$ cat src/rtl/jt900h_cr_arb_pkg.sv
// Shared definitions for the control-register bus arbiter: state encodings
// and the default burst lock limit, also used by the micro-DMA engine.
package jt900h_cr_arb_pkg;

    typedef enum logic [1:0] {
        CRARB_IDLE  = 2'd0,
        CRARB_DMA   = 2'd1,
        CRARB_FLUSH = 2'd2
    } crarb_state_e;

    localparam int CRARB_LOCKMAX = 8;

endpackage

$ cat src/rtl/jt900h_cr_arb.sv
// Control-register bus arbiter between the CPU register unit and the micro-DMA.
// CPU writes during a DMA burst are posted in a one-entry buffer and flushed afterwards.
module jt900h_cr_arb
    import jt900h_cr_arb_pkg::*;
#(
    parameter int LOCKMAX = CRARB_LOCKMAX,
    parameter int CW      = $clog2(LOCKMAX + 1)
) (
    input  logic        clk,
    input  logic        rst,
    input  logic        cen,
    input  logic [7:0]  cpu_cra,
    input  logic [31:0] cpu_crin,
    input  logic        cpu_we,
    input  logic        cpu_rd,
    output logic [31:0] cpu_cr,
    output logic        cpu_wait,
    input  logic        dma_req,
    input  logic        dma_lock,
    output logic        dma_gnt,
    input  logic [7:0]  dma_cra,
    input  logic [31:0] dma_crin,
    input  logic        dma_we,
    input  logic        dma_rd,
    output logic [31:0] dma_cr,
    output logic [7:0]  mmr_a,
    output logic [31:0] mmr_din,
    output logic        mmr_we,
    output logic        mmr_rd,
    input  logic [31:0] mmr_dout
);

    localparam logic [CW-1:0] LOCK_C = CW'(LOCKMAX);
    localparam logic [CW-1:0] ONE_C  = CW'(1);

    crarb_state_e  state_q, state_d;
    logic          pend_q, pend_d;
    logic [7:0]    buf_a_q, buf_a_d;
    logic [31:0]   buf_d_q, buf_d_d;
    logic [CW-1:0] cnt_q, cnt_d;
    logic          block_q, block_d;
    logic          waiting_s;
    logic          forced_s;

    assign waiting_s = pend_q | cpu_rd;
    // The cap trips on the edge that brings the wait count to LOCKMAX, so the
    // CPU never waits more than LOCKMAX cen cycles inside a burst.
    assign forced_s  = (cnt_q == LOCK_C) | (waiting_s & (cnt_q == LOCK_C - ONE_C));

    // State, posted-write buffer, burst counter and post-cap grant block
    always_ff @(posedge clk or posedge rst) begin
        if (rst) begin
            state_q <= CRARB_IDLE;
            pend_q  <= 1'b0;
            buf_a_q <= 8'd0;
            buf_d_q <= 32'd0;
            cnt_q   <= '0;
            block_q <= 1'b0;
        end else if (cen) begin
            state_q <= state_d;
            pend_q  <= pend_d;
            buf_a_q <= buf_a_d;
            buf_d_q <= buf_d_d;
            cnt_q   <= cnt_d;
            block_q <= block_d;
        end
    end

    // Next-state logic
    always_comb begin
        state_d = state_q;
        pend_d  = pend_q;
        buf_a_d = buf_a_q;
        buf_d_d = buf_d_q;
        cnt_d   = cnt_q;
        block_d = block_q;
        case (state_q)
            CRARB_IDLE: begin
                // Any CPU cycle in IDLE (access or idle) lifts the post-cap block
                block_d = 1'b0;
                if (dma_req && !cpu_we && !cpu_rd && !block_q) begin
                    state_d = CRARB_DMA;
                    cnt_d   = '0;
                end else begin
                    state_d = CRARB_IDLE;
                end
            end
            CRARB_DMA: begin
                if (cpu_we) begin
                    pend_d  = 1'b1;
                    buf_a_d = cpu_cra;
                    buf_d_d = cpu_crin;
                end else begin
                    pend_d  = pend_q;
                end
                if (waiting_s && (cnt_q != LOCK_C)) begin
                    cnt_d = cnt_q + ONE_C;
                end else begin
                    cnt_d = cnt_q;
                end
                if ((!dma_lock && !dma_req) || forced_s) begin
                    state_d = pend_d ? CRARB_FLUSH : CRARB_IDLE;
                    block_d = forced_s;
                end else begin
                    state_d = CRARB_DMA;
                end
            end
            CRARB_FLUSH: begin
                pend_d  = 1'b0;
                state_d = CRARB_IDLE;
            end
            default: begin
                state_d = CRARB_IDLE;
                pend_d  = 1'b0;
            end
        endcase
    end

    // MMR bus mux
    always_comb begin
        mmr_a   = cpu_cra;
        mmr_din = cpu_crin;
        mmr_we  = 1'b0;
        mmr_rd  = 1'b0;
        case (state_q)
            CRARB_IDLE: begin
                mmr_a   = cpu_cra;
                mmr_din = cpu_crin;
                mmr_we  = cpu_we;
                mmr_rd  = cpu_rd;
            end
            CRARB_DMA: begin
                mmr_a   = dma_cra;
                mmr_din = dma_crin;
                mmr_we  = dma_we & dma_gnt;
                mmr_rd  = dma_rd & dma_gnt;
            end
            CRARB_FLUSH: begin
                mmr_a   = buf_a_q;
                mmr_din = buf_d_q;
                mmr_we  = 1'b1;
                mmr_rd  = 1'b0;
            end
            default: begin
                mmr_we  = 1'b0;
                mmr_rd  = 1'b0;
            end
        endcase
    end

    assign dma_gnt  = (state_q == CRARB_DMA);
    assign cpu_wait = ((state_q == CRARB_DMA) & waiting_s) | (state_q == CRARB_FLUSH);
    assign cpu_cr   = mmr_dout;
    assign dma_cr   = mmr_dout;

endmodule

$ cat config.mk
export PLATFORM = ihp-sg13g2
export DESIGN_NAME = jt900h_cr_arb
export DESIGN_NICKNAME = d
export VERILOG_FILES = /design/src/rtl/jt900h_cr_arb_pkg.sv /design/src/rtl/jt900h_cr_arb.sv
export SDC_FILE = /design/constraint.sdc
export NUM_CORES = 1
export LEC_CHECK = 0
export BUFFER_PORTS_ARGS = -buffer_cell sg13g2_buf_2
export CAP_MARGIN = 5
export CORE_MARGIN = 25
export CORE_UTILIZATION = 47
export DETAILED_ROUTE_END_ITERATION = 8
export PLACE_DENSITY = 0.82
export SLEW_MARGIN = 20
export SYNTH_ARGS = -nofsm -noshare
export SYNTH_HDL_FRONTEND = slang
export SYNTH_SLANG_ARGS = --single-unit
$ cat constraint.sdc
create_clock -name clk -period 1.2 [get_ports clk]
set_input_delay 0.06 -clock clk [delete_from_list [all_inputs] [get_ports clk]]
set_output_delay 0.06 -clock clk [all_outputs]
set_load 0.02 [all_outputs]
==> results.md, run 1 <==
* Outcome: finished clean
* Clock Skew at 0.00554 ns
* Iteration-0 DRC Markers at between 200 and 250
* Final cell utilization of the core at 61.2%
* Number of max-fanout violations in the final report at 0
* Compound-Gate Fraction of Synth Area at between 10% and 20%
* Worst-margin pin slew at between 0.2 and 0.25 ns
* Diode count at 0
* Pwr Density at about 1100 mW/mm^2
* Die area at 0.0282 sq mm
* Synth top area cells: dfrbpq_1 (36%), mux2_1 (21%), buf_1 (8.6%), o21ai_1 (6.5%), a21oi_1 (5.4%)
* Arr. time, crit path at 1.09 ns
* Largest net degree at the start of global routing at 9
* Simple-Gate Fraction of Synth Area at between 10% and 20%
* Distinct cells, synth at 29
* Internal power at 6.09 mW
* Min cycle time layout at 1.15 ns
* Main synth FF type: dfrbpq_1
* Synth area leader: dfrbpq_1
* Placed cell area at 0.00722 sq mm
* Vias in the first global route at 3,227
* Clock power share at 6.8%
* Site row count at 30
* Synth Register Bits at 48
* Switch share at 30.9%
* Post-Syn Area at 0.00653 sq mm
* Design Area, Final at 0.00812 sq mm
* Leak at 400 nW
* FF-to-FF path depth at 5
* RePlAce Congestion at 0.557
* Max cap viols at 0
* First-pass GRT wire length at between 20,000 and 25,000 um
* Initial antenna violation count at 0
* Longest Clk Path Bufs at 2
* Via/cell ratio at just under 6
* Seq pwr share at 39.9%
* PortBufs at approximately 130
* Mux contribution to synthesized area at 20.8%
* GR peak layer: Metal2
* Grt ovf at 0
* Fin. max-slew vios at 0
* ANT nets after route at 0
* HP Class: input port to register
* Synthesized area per cell at 15.1 sq um
* Crit path max fanout at 6
* Share of layout cells above drive strength 1 at 37.3%
* Synth top area share at about 36%
* Combinational share of power at 53.3%
* RSZ-0062 raised after global routing: true
* Sequential area share after synthesis at a little over a third
* Post-Route WL at around 15,000 um
* Metal4 usage at 0.0792%
* Area growth, synth to finish at 24.3%
* Endpoints failing hold at 0
* H-tree Lvls at 3
* Tap Cells at 0
* GRT Metal3 Usage at 9.45%
* Vias post-DR at 3,242
* FILL cells at 655
* Main combinational cell family by area after synthesis: multiplexers
* DIE HEIGHT at 168 um
* Min-Delay Path Depth at 2
* CTS tree: built
* Detailed Place HPWL at 12,100 um
* Clk root buf: buf_4
* Cell count after synthesis at 433
* Clock transition at path regs at 0.05 ns
* Num CTS Buffers at 9
* Slew headroom at 90.2%
* Core area at 0.0133 sq mm
* Worst skew pair latency at 0.22 ns
* FF-to-FF Start: state_q[0]
* Critical Path End Type: primary output
* Initial Util at 49.2%
* Hold endpoint: buf_a_q[7]
* Peak Freq at 870 MHz
* Hold WS at 0.0354 ns
* Critical path class: register to primary output
* Die width at 168 um
* Max VDD drop at approximately 17 mV
* Flop-to-flop setup slack at 0.09 ns
* Clk sink count at 48
* Residual DRC count at 0
* Post-Syn Nets at 554
* P_sw at 2.73 mW
* Pre-Repair DR Iteration Count at 4
* Hold_sp: cpu_cra[7]
* Wire per inst at 27.6 um
* Startpoint Class: register
* GR Util Metal2 at 18.7%
* Xor/xnor share of the synthesized area at 0%
* Ys Warns at 1
* Final period utilization at 95.8%
* Endpoints failing setup at 0
* Worst r2r dst: buf_d_q[9]
* Final net count at about 670
* Gr usage total at approximately 6.8%
* # IOs at ~230
* Post-CTS Hold Buffers at 0
* WP data required at 1.14 ns
placed cells by master (no fill, tap or decap):
| cell | Yosys | routed |
|---|---|---|
| a21o_1 | 5 | 5 |
| a21oi_1 | 39 | 36 |
| a21oi_2 | 0 | 3 |
| a22oi_1 | 8 | 8 |
| and2_1 | 2 | 2 |
| and3_2 | 1 | 1 |
| buf_1 | 77 | 28 |
| buf_16 | 4 | 6 |
| buf_2 | 9 | 134 |
| buf_4 | 3 | 17 |
| buf_8 | 2 | 21 |
| dfrbpq_1 | 48 | 46 |
| dfrbpq_2 | 0 | 2 |
| inv_1 | 10 | 10 |
| inv_4 | 1 | 1 |
| mux2_1 | 75 | 75 |
| nand2_1 | 5 | 5 |
| nand2_2 | 1 | 1 |
| nand2b_1 | 37 | 37 |
| nand2b_2 | 1 | 1 |
| nand3_1 | 4 | 4 |
| nand4_1 | 1 | 1 |
| nor2_1 | 38 | 26 |
| nor2_2 | 1 | 13 |
| nor2b_1 | 4 | 3 |
| nor2b_2 | 0 | 1 |
| nor3_1 | 1 | 1 |
| nor4_1 | 4 | 4 |
| nor4_2 | 1 | 1 |
| o21ai_1 | 47 | 47 |
| or2_1 | 3 | 2 |
| or2_2 | 0 | 1 |
| or3_1 | 1 | 1 |
metal layers:
layer / wire length (um) / share of wire [%]
Metal3: 5760 / 38
Metal4: 514 / 3.4
Metal5: 0 / 0
Metal2: 8770 / 58
state kept, by name, indices dropped and copies added, names as in the netlist:
signal	flops
buf_d_q	32
buf_a_q	8
cnt_q	4
pend_q	1
block_q	1
state_q	2
worst max-delay path, cell delays in order (launching register included):
cell and delay [ns]:
dfrbpq_2 0.23, buf_8 0.10, buf_16 0.08, buf_8 0.07, mux2_1 0.13, nor2_2 0.03
a21oi_1 0.09, buf_2 0.13
cells in the mapped netlist, types with 5 or more instances:
master and count:
inv_1 10, mux2_1 75, a21o_1 5, a21oi_1 39
nand2b_1 37, nand2_1 5, o21ai_1 47, buf_1 77
buf_2 9, dfrbpq_1 48, a22oi_1 8, nor2_1 38
area by class of cell:
type	instances	area (sq um)	area share, %
Sequential cell	48	2360	29.0
Multi-Input combinational cell	279	3270	40.3
Inverter	11	65.3	0.804
Timing Repair Buffer	197	2300	28.3
Clock buffer	9	131	1.61
timing repair:
action / 4_1_cts / 5_1_grt
cloned: 0 / 0
setup buffers: 1 / 14
endpoints found under the setup margin: 36 / 40
resized for setup: 47 / 51
pin swaps: 1 / 9
cell families (layout without fill, tap and decap cells):
kind of cell           after synthesis  after routing
AOI/OAI and AO/OA                   99             99
buffers and inverters              106            217
DFF                                 48             48
muxes                               75             75
and+or+nand+nor                    105            105
worst max path at each step:
stage / startpoint / to / slack [ns] / cells past startpoint
after floorplan: rst / block_q / 0.09 / 1
after global placement: state_q[0] / mmr_din[26] / 0.11 / 7
after detailed placement: state_q[0] / mmr_din[29] / 0.05 / 7
after CTS: state_q[0] / mmr_din[19] / 0.0003 / 6
after global routing: state_q[0] / mmr_a[1] / -0.04 / 7
final: state_q[0] / mmr_a[3] / 0.05 / 7
metrics by stage:
stage | power, mW | TNS (ns) | instances | worst slack (ns)
2_1_floorplan | 6.19 | 0 | 433 | 0.0932
5_1_grt | 9.32 | -0.254 | 544 | -0.0409
3_5_place_dp | 7.08 | 0 | 520 | 0.0470
3_3_place_gp | 6.94 | 0 | 520 | 0.114
6_report | 8.82 | 0 | 544 | 0.0500
4_1_cts | 8.04 | 0 | 530 | 0.000313
power by group through the flow:
| stage | clock, mW | sequential (mW) | combinational, mW |
|---|---|---|---|
| after floorplan | 0 | 3.41 | 2.78 |
| final | 0.602 | 3.52 | 4.70 |
| after detailed placement | 0 | 3.51 | 3.57 |
| after CTS | 0.618 | 3.51 | 3.91 |
| after global placement | 0 | 3.50 | 3.43 |
| after global routing | 0.675 | 3.58 | 5.07 |
No activity file was read; power rests on OpenSTA's default activity.
==> inputs of run 2 (changes only) <==
- CORE_UTILIZATION: 47 -> 43
- PLACE_DENSITY: 0.82 -> 0.79
- clock period: 1.2 -> 1 ns (I/O delays scaled with it)
==> run 2 against run 1 <==
The run now ends with negative setup slack unresolved. Non-clock buffer count rose by 23. Sequential share of layout area fell by 3.9 points. Count of clock-buffer cells in the layout stayed put. Sequential power is 20% higher. Register-to-register slack got worse by 0.12 ns. Critical path type unchanged. Highest routed layer unchanged.
==> results.md, run 2 (synthesis results as in run 1) <==
* Outcome: finished with violations
* Violated checks: negative setup slack
* Design Area, Final at 0.00938 sq mm
* Max reg flops at 32
* Site row count at 32
* WP data required at 0.95 ns
* Share of layout cells above drive strength 1 at 46.9%
* RSZ-0062 raised after global routing: true
* Initial antenna violation count at 0
* Commonest non-fill, non-tap cell in the layout: buf_2
* Gr usage total at approximately 6.7%
* Diode count at 0
* Tap Cells at 0
* Die width at between 150 and 200 um
* RePlAce Congestion at 0.539
* Initial Util at 44.1%
* Final net count at 690
* Endpoints failing setup at a little over 80
* Post-Route WL at 16,800 um
* DIE HEIGHT at 173 um
* Iteration-0 DRC Markers at 216
* FILL cells at 680
* HP Class: input port to register
* Core area at ~0.015 sq mm
* H-tree Lvls at 3
* Most frequent cells in the layout: buf_2 (129), mux2_1 (75), o21ai_1 (47), dfrbpq_1 (47), buf_8 (41)
* Clock Skew at 0.00568 ns
* Placed cell area at 0.00753 sq mm
* Wire per inst at about 30 um
* Grt ovf at 0
* Worst path slowest cell: dfrbpq_2
* Die area at approximately 0.03 sq mm
* Clk root buf: buf_4
* # IOs at 229
* Fin. max-slew vios at 0
* Critical path class: register to primary output
* Most flops, register: buf_d_q
* Min cycle time layout at 1.19 ns
* First-pass GRT wire length at roughly 23,000 um
* Longest Clk Path Bufs at 2
* Largest net degree at the start of global routing at 9
* Fin Setup TNS at -5.86 ns
* Via/cell ratio at between 6 and 7
* Startpoint Class: register
* Clock transition at path regs at 0.05 ns
* Number of max-fanout violations in the final report at 0
* WP buf/inv at 4
* Endpoints failing hold at 0
* Most frequent cell on the critical path: buf_16
* Max VDD drop at 16.2 mV
* Slew headroom at around nine tenths
* Final setup margin at -0.186 ns
* Area growth, synth to finish at 43.6%
* CP cell instances: buf_8 > buf_16 > buf_16 > mux2_1 > nor2_1 > a21oi_1 > buf_2
* Largest regs: buf_d_q: 32 flops, buf_a_q: 8 flops, cnt_q: 4 flops
* Final period utilization at 119%
* Num CTS Buffers at 9
* Arr. time, crit path at 1.14 ns
* Residual DRC count at 0
* Worst skew pair latency at 0.23 ns
* Final cell utilization of the core at 63.4%
* Leak at 452 nW
* ANT nets after route at 0
* Crit path max fanout at 6
* CTS tree: built
* Detailed Place HPWL at 12,500 um
* Critical Path End Type: primary output
* Pre-Repair DR Iteration Count at 4
* Clk sink count at 48
* Pwr Density at 1330 mW/mm^2
* Worst-margin pin slew at between 0.2 and 0.3 ns
* Peak Freq at 843 MHz
* CP delay by family, top: buffers and inverters
* PortBufs at 132
* Vias post-DR at 3,408
* CP peak stage delay at 0.24 ns
* Max cap viols at 0
* Vias in the first global route at 3,307
==> run 2: final cells by class <==
cell class                      count  area, sq um  area share, %
Multi-Input combinational cell    279         3420           36.5
Inverter                           11         67.1          0.716
Clock buffer                        9          131           1.39
Timing Repair Buffer              220         3410           36.3
Sequential cell                    48         2350           25.1
==> run 2: layer usage <==
layer | vias to the layer above | GRT usage [%] | part of all wire (%) | wire length [um]
Metal1 | 1724 | - | - | -
Metal2 | 1582 | 18.3 | 59 | 9940
Metal3 | 102 | 9.23 | 38 | 6380
Metal4 | 0 | 0.117 | 2.7 | 451
Metal5 | - | 0 | 0 | 0
==> run 2: path summary, 6_finish.rpt <==
kind                       cells after the start        start          end  slack [ns]
setup / recovery                               7   state_q[0]  mmr_din[13]       -0.19
hold / removal                                 2          cen       pend_q        0.01
setup reg to reg                               6   state_q[0]  buf_d_q[30]       -0.03
hold reg to reg                                1  buf_d_q[12]  buf_d_q[12]        0.32
max in group asynchronous                      4          rst  buf_d_q[25]        0.58
min in group asynchronous                      2          rst   buf_d_q[8]        0.09
==> run 2: worst register-to-register path: stages (launching register included) <==
cell and delay (ns):
dfrbpq_2 0.24, nand2b_2 0.08, inv_4 0.04, and3_2 0.19
buf_16 0.11, buf_16 0.08, mux2_1 0.16
==> run 2: power by group <==
group / internal, mW / switching, mW
Combinational: 4.59 / 2.98
Sequential: 3.84 / 0.385
Clock: 0.331 / 0.394
Total: 8.76 / 3.76
==> run 2: what timing repair did <==
action / CTS / global route
cloned: 0 / 0
hold buffers: 0 / 2
setup buffers: 11 / 11
pin swaps: 7 / 22
resized for setup: 80 / 94
endpoints found under the hold margin: 0 / 2
endpoints found under the setup margin: 56 / 82
==> run 2: metrics by stage <==
| step | power (mW) | setup WS, ns | hold WS, ns | cells |
|---|---|---|---|---|
| 2_1_floorplan | 7.43 | 0.0262 | 0.164 | 433 |
| 3_3_place_gp | 8.71 | 0.0157 | 0.100 | 533 |
| 3_5_place_dp | 8.90 | -0.0802 | 0.100 | 534 |
| 4_1_cts | 10.9 | -0.168 | 0.00689 | 554 |
| 5_1_grt | 13.1 | -0.256 | -0.00335 | 567 |
| 6_report | 12.5 | -0.186 | 0.0141 | 567 |
==> inputs of run 3 (changes only) <==
- CORE_UTILIZATION: 43 -> 40
- PLACE_DENSITY: 0.79 -> 0.74
==> run 3 against run 2 <==
The flow still finishes with violations (negative setup slack). Clock power down 0.6%. Clock skew decreased by 0.0010 ns. Sequential share of layout area rose by 1.3 points. Sequential power is essentially flat. Non-clock buffer count down 14. Combinational power decreased by 7.8%. Cell area fell by 5.0%. Setup slack improved by 0.026 ns. Final cell count shrank 2.5%. Via count fell by 2.6%. Largest cell class unchanged. Highest routed layer unchanged.
==> results.md, run 3 (synthesis results as in run 1) <==
* Outcome: finished with violations
* Violated checks: negative setup slack
* WP buf/inv at 4
* Flop-to-flop setup slack at -0.04 ns
* CP delay by family, top: buffers and inverters
* Worst skew pair latency at 0.23 ns
* Initial Util at between 40% and 50%
* Site row count at 33
* Final cell utilization of the core at between 50% and 60%
* Multi-input gate area in the final layout at 0.00337 sq mm
* Startpoint Class: register
* Storage element area at 0.00236 sq mm
* Pre-Repair DR Iteration Count at 4
* Metal3 WL at 6530 um
* Clock transition at path regs at 0.05 ns
* Critical path class: register to primary output
* Worst-margin pin slew at 0.232 ns
* Critical Path End Type: primary output
* Pwr Density at 1340 mW/mm^2
* Min-Delay Path Depth at 2
* RePlAce Congestion at 0.547
* Worst path slowest cell: dfrbpq_2
* Area growth, synth to finish at 36.5%
* Worst r2r dst: buf_a_q[6]
* Hold_sp: cpu_crin[6]
* Final net count at 676
* Vias in the first global route at ~3,300
* Metal4 WL at 440 um
* Hold endpoint: buf_d_q[6]
* Largest regs: buf_d_q: 32 flops, buf_a_q: 8 flops, cnt_q: 4 flops
* First-pass GRT wire length at 22,900 um
* Clk sink count at 48
* Switch share at 30.0%
* Cell count after placement at 533
* Tap Cells at 0
* Endpoints failing hold at 0
* Max cap viols at 0
* CP peak stage delay at 0.22 ns
* ANT nets after route at 0
* P_sw at between 3 and 4 mW
* Iteration-0 DRC Markers at roughly 180
* Wire per inst at 29.1 um
* Most frequent cells in the layout: buf_2 (132), mux2_1 (75), o21ai_1 (47)
* FF-to-FF Start: state_q[0]
* Final period utilization at 116%
* Dpl ws at -0.0236 ns
* Clk root buf: buf_4
* Internal power at 8.34 mW
* HP Class: input port to register
* DIE HEIGHT at 178 um
* Crit path max fanout at 7
* FILL cells at 840
* Slew headroom at 90.8%
* Max VDD drop at roughly 13 mV
* Gr usage total at about 6.4%
* Most flops, register: buf_d_q
* Post-Route WL at 16,100 um
* Initial antenna violation count at 0
* Peak Freq at 862 MHz
* Detailed Place HPWL at 12,500 um
* Diode count at 0
* Power Total at 11.9 mW
* Min cycle time layout at 1.16 ns
* Commonest non-fill, non-tap cell in the layout: buf_2
* Residual DRC count at 0
* Fin Setup TNS at -5.18 ns
* Clock power share at 6.1%
* Hold WS at 0.0218 ns
* CTS tree: built
* Longest Clk Path Bufs at 2
* Combinational share of power at 58.6%
* Wl on Metal2 at 9140 um
* Fin. max-slew vios at 0
* Largest net degree at the start of global routing at 9
* Arr. time, crit path at 1.11 ns
* Core area at roughly 0.016 sq mm
* Most frequent cell on the critical path: buf_16
* Share of layout cells above drive strength 1 at 44.3%
* Seq pwr share at 35.3%
* Final setup margin at -0.159 ns
* Fin cells at approximately 550
* RSZ-0062 raised after global routing: true
* WP data required at 0.95 ns
* Design Area, Final at roughly 0.0089 sq mm
* Number of max-fanout violations in the final report at 0
* Num CTS Buffers at 9
* Grt ovf at 0
* FF-to-FF path depth at 7
* CP cell instances: buf_8 > buf_16 > buf_16 > mux2_1 > nor2_1 > a21oi_1 > buf_2
* Leak at 527 nW
* Die area at 0.0316 sq mm
* H-tree Lvls at 3
* Placed cell area at 0.00753 sq mm
* Max reg flops at 32
* Via/cell ratio at 6.00
* Die width at 178 um
* Vias post-DR at 3,318
* # IOs at 229
* PortBufs at between 100 and 150
* Endpoints failing setup at 82
* Clock Skew at 0.00466 ns
-- run 3: changes by cell type in the layout (fill, tap and decap cells not counted), sizes merged --
cell / change
buf: -13
dlygate4sd3: -1
-- run 3: layer usage --
metal | track usage [%] | vias up | share of wire (%)
Metal2 | 16.8 | 1519 | 57
Metal1 | - | 1694 | -
Metal4 | 0.302 | 0 | 2.7
Metal3 | 9.40 | 105 | 41
Metal5 | 0 | - | 0
-- run 3: worst register-to-register path, stage delays in order, from the launching register on --
cell and delay, ns:
dfrbpq_2 0.22, buf_1 0.09, nand2b_2 0.07, inv_4 0.03, and3_2 0.16, buf_8 0.10, buf_2 0.09, mux2_1 0.16
-- run 3: what timing repair did --
item	CTS	global route
hold buffers	0	1
setup endpoints to repair	44	79
resized for setup	78	55
hold endpoints to repair	0	1
pin swaps	17	17
gates cloned	0	0
setup buffers	5	7
-- run 3: how the worst max path moves through the flow --
stage,end,cells after the start,from
detailed placement,mmr_din[12],6,state_q[1]
finish,mmr_din[7],7,state_q[0]
global placement,mmr_din[14],6,state_q[1]
CTS,mmr_din[23],7,state_q[0]
global route,mmr_din[3],7,state_q[0]
floorplan,buf_d_q[10],7,state_q[1]
-- run 3: power groups by stage --
stage / clock [mW] / combinational [mW] / sequential [mW]
global route: 0.802 / 7.42 / 4.28
global placement: 0 / 4.59 / 4.21
floorplan: 0 / 3.33 / 4.09
CTS: 0.742 / 6.10 / 4.20
detailed placement: 0 / 4.75 / 4.21
finish: 0.721 / 6.98 / 4.20
-- run 3: final cells by class --
| type | count | area share (%) |
|---|---|---|
| clock buffer | 9 | 1.47 |
| inverter | 11 | 0.753 |
| multi-input combinational | 279 | 37.8 |
| sequential | 48 | 26.4 |
| timing repair buffer | 206 | 33.6 |
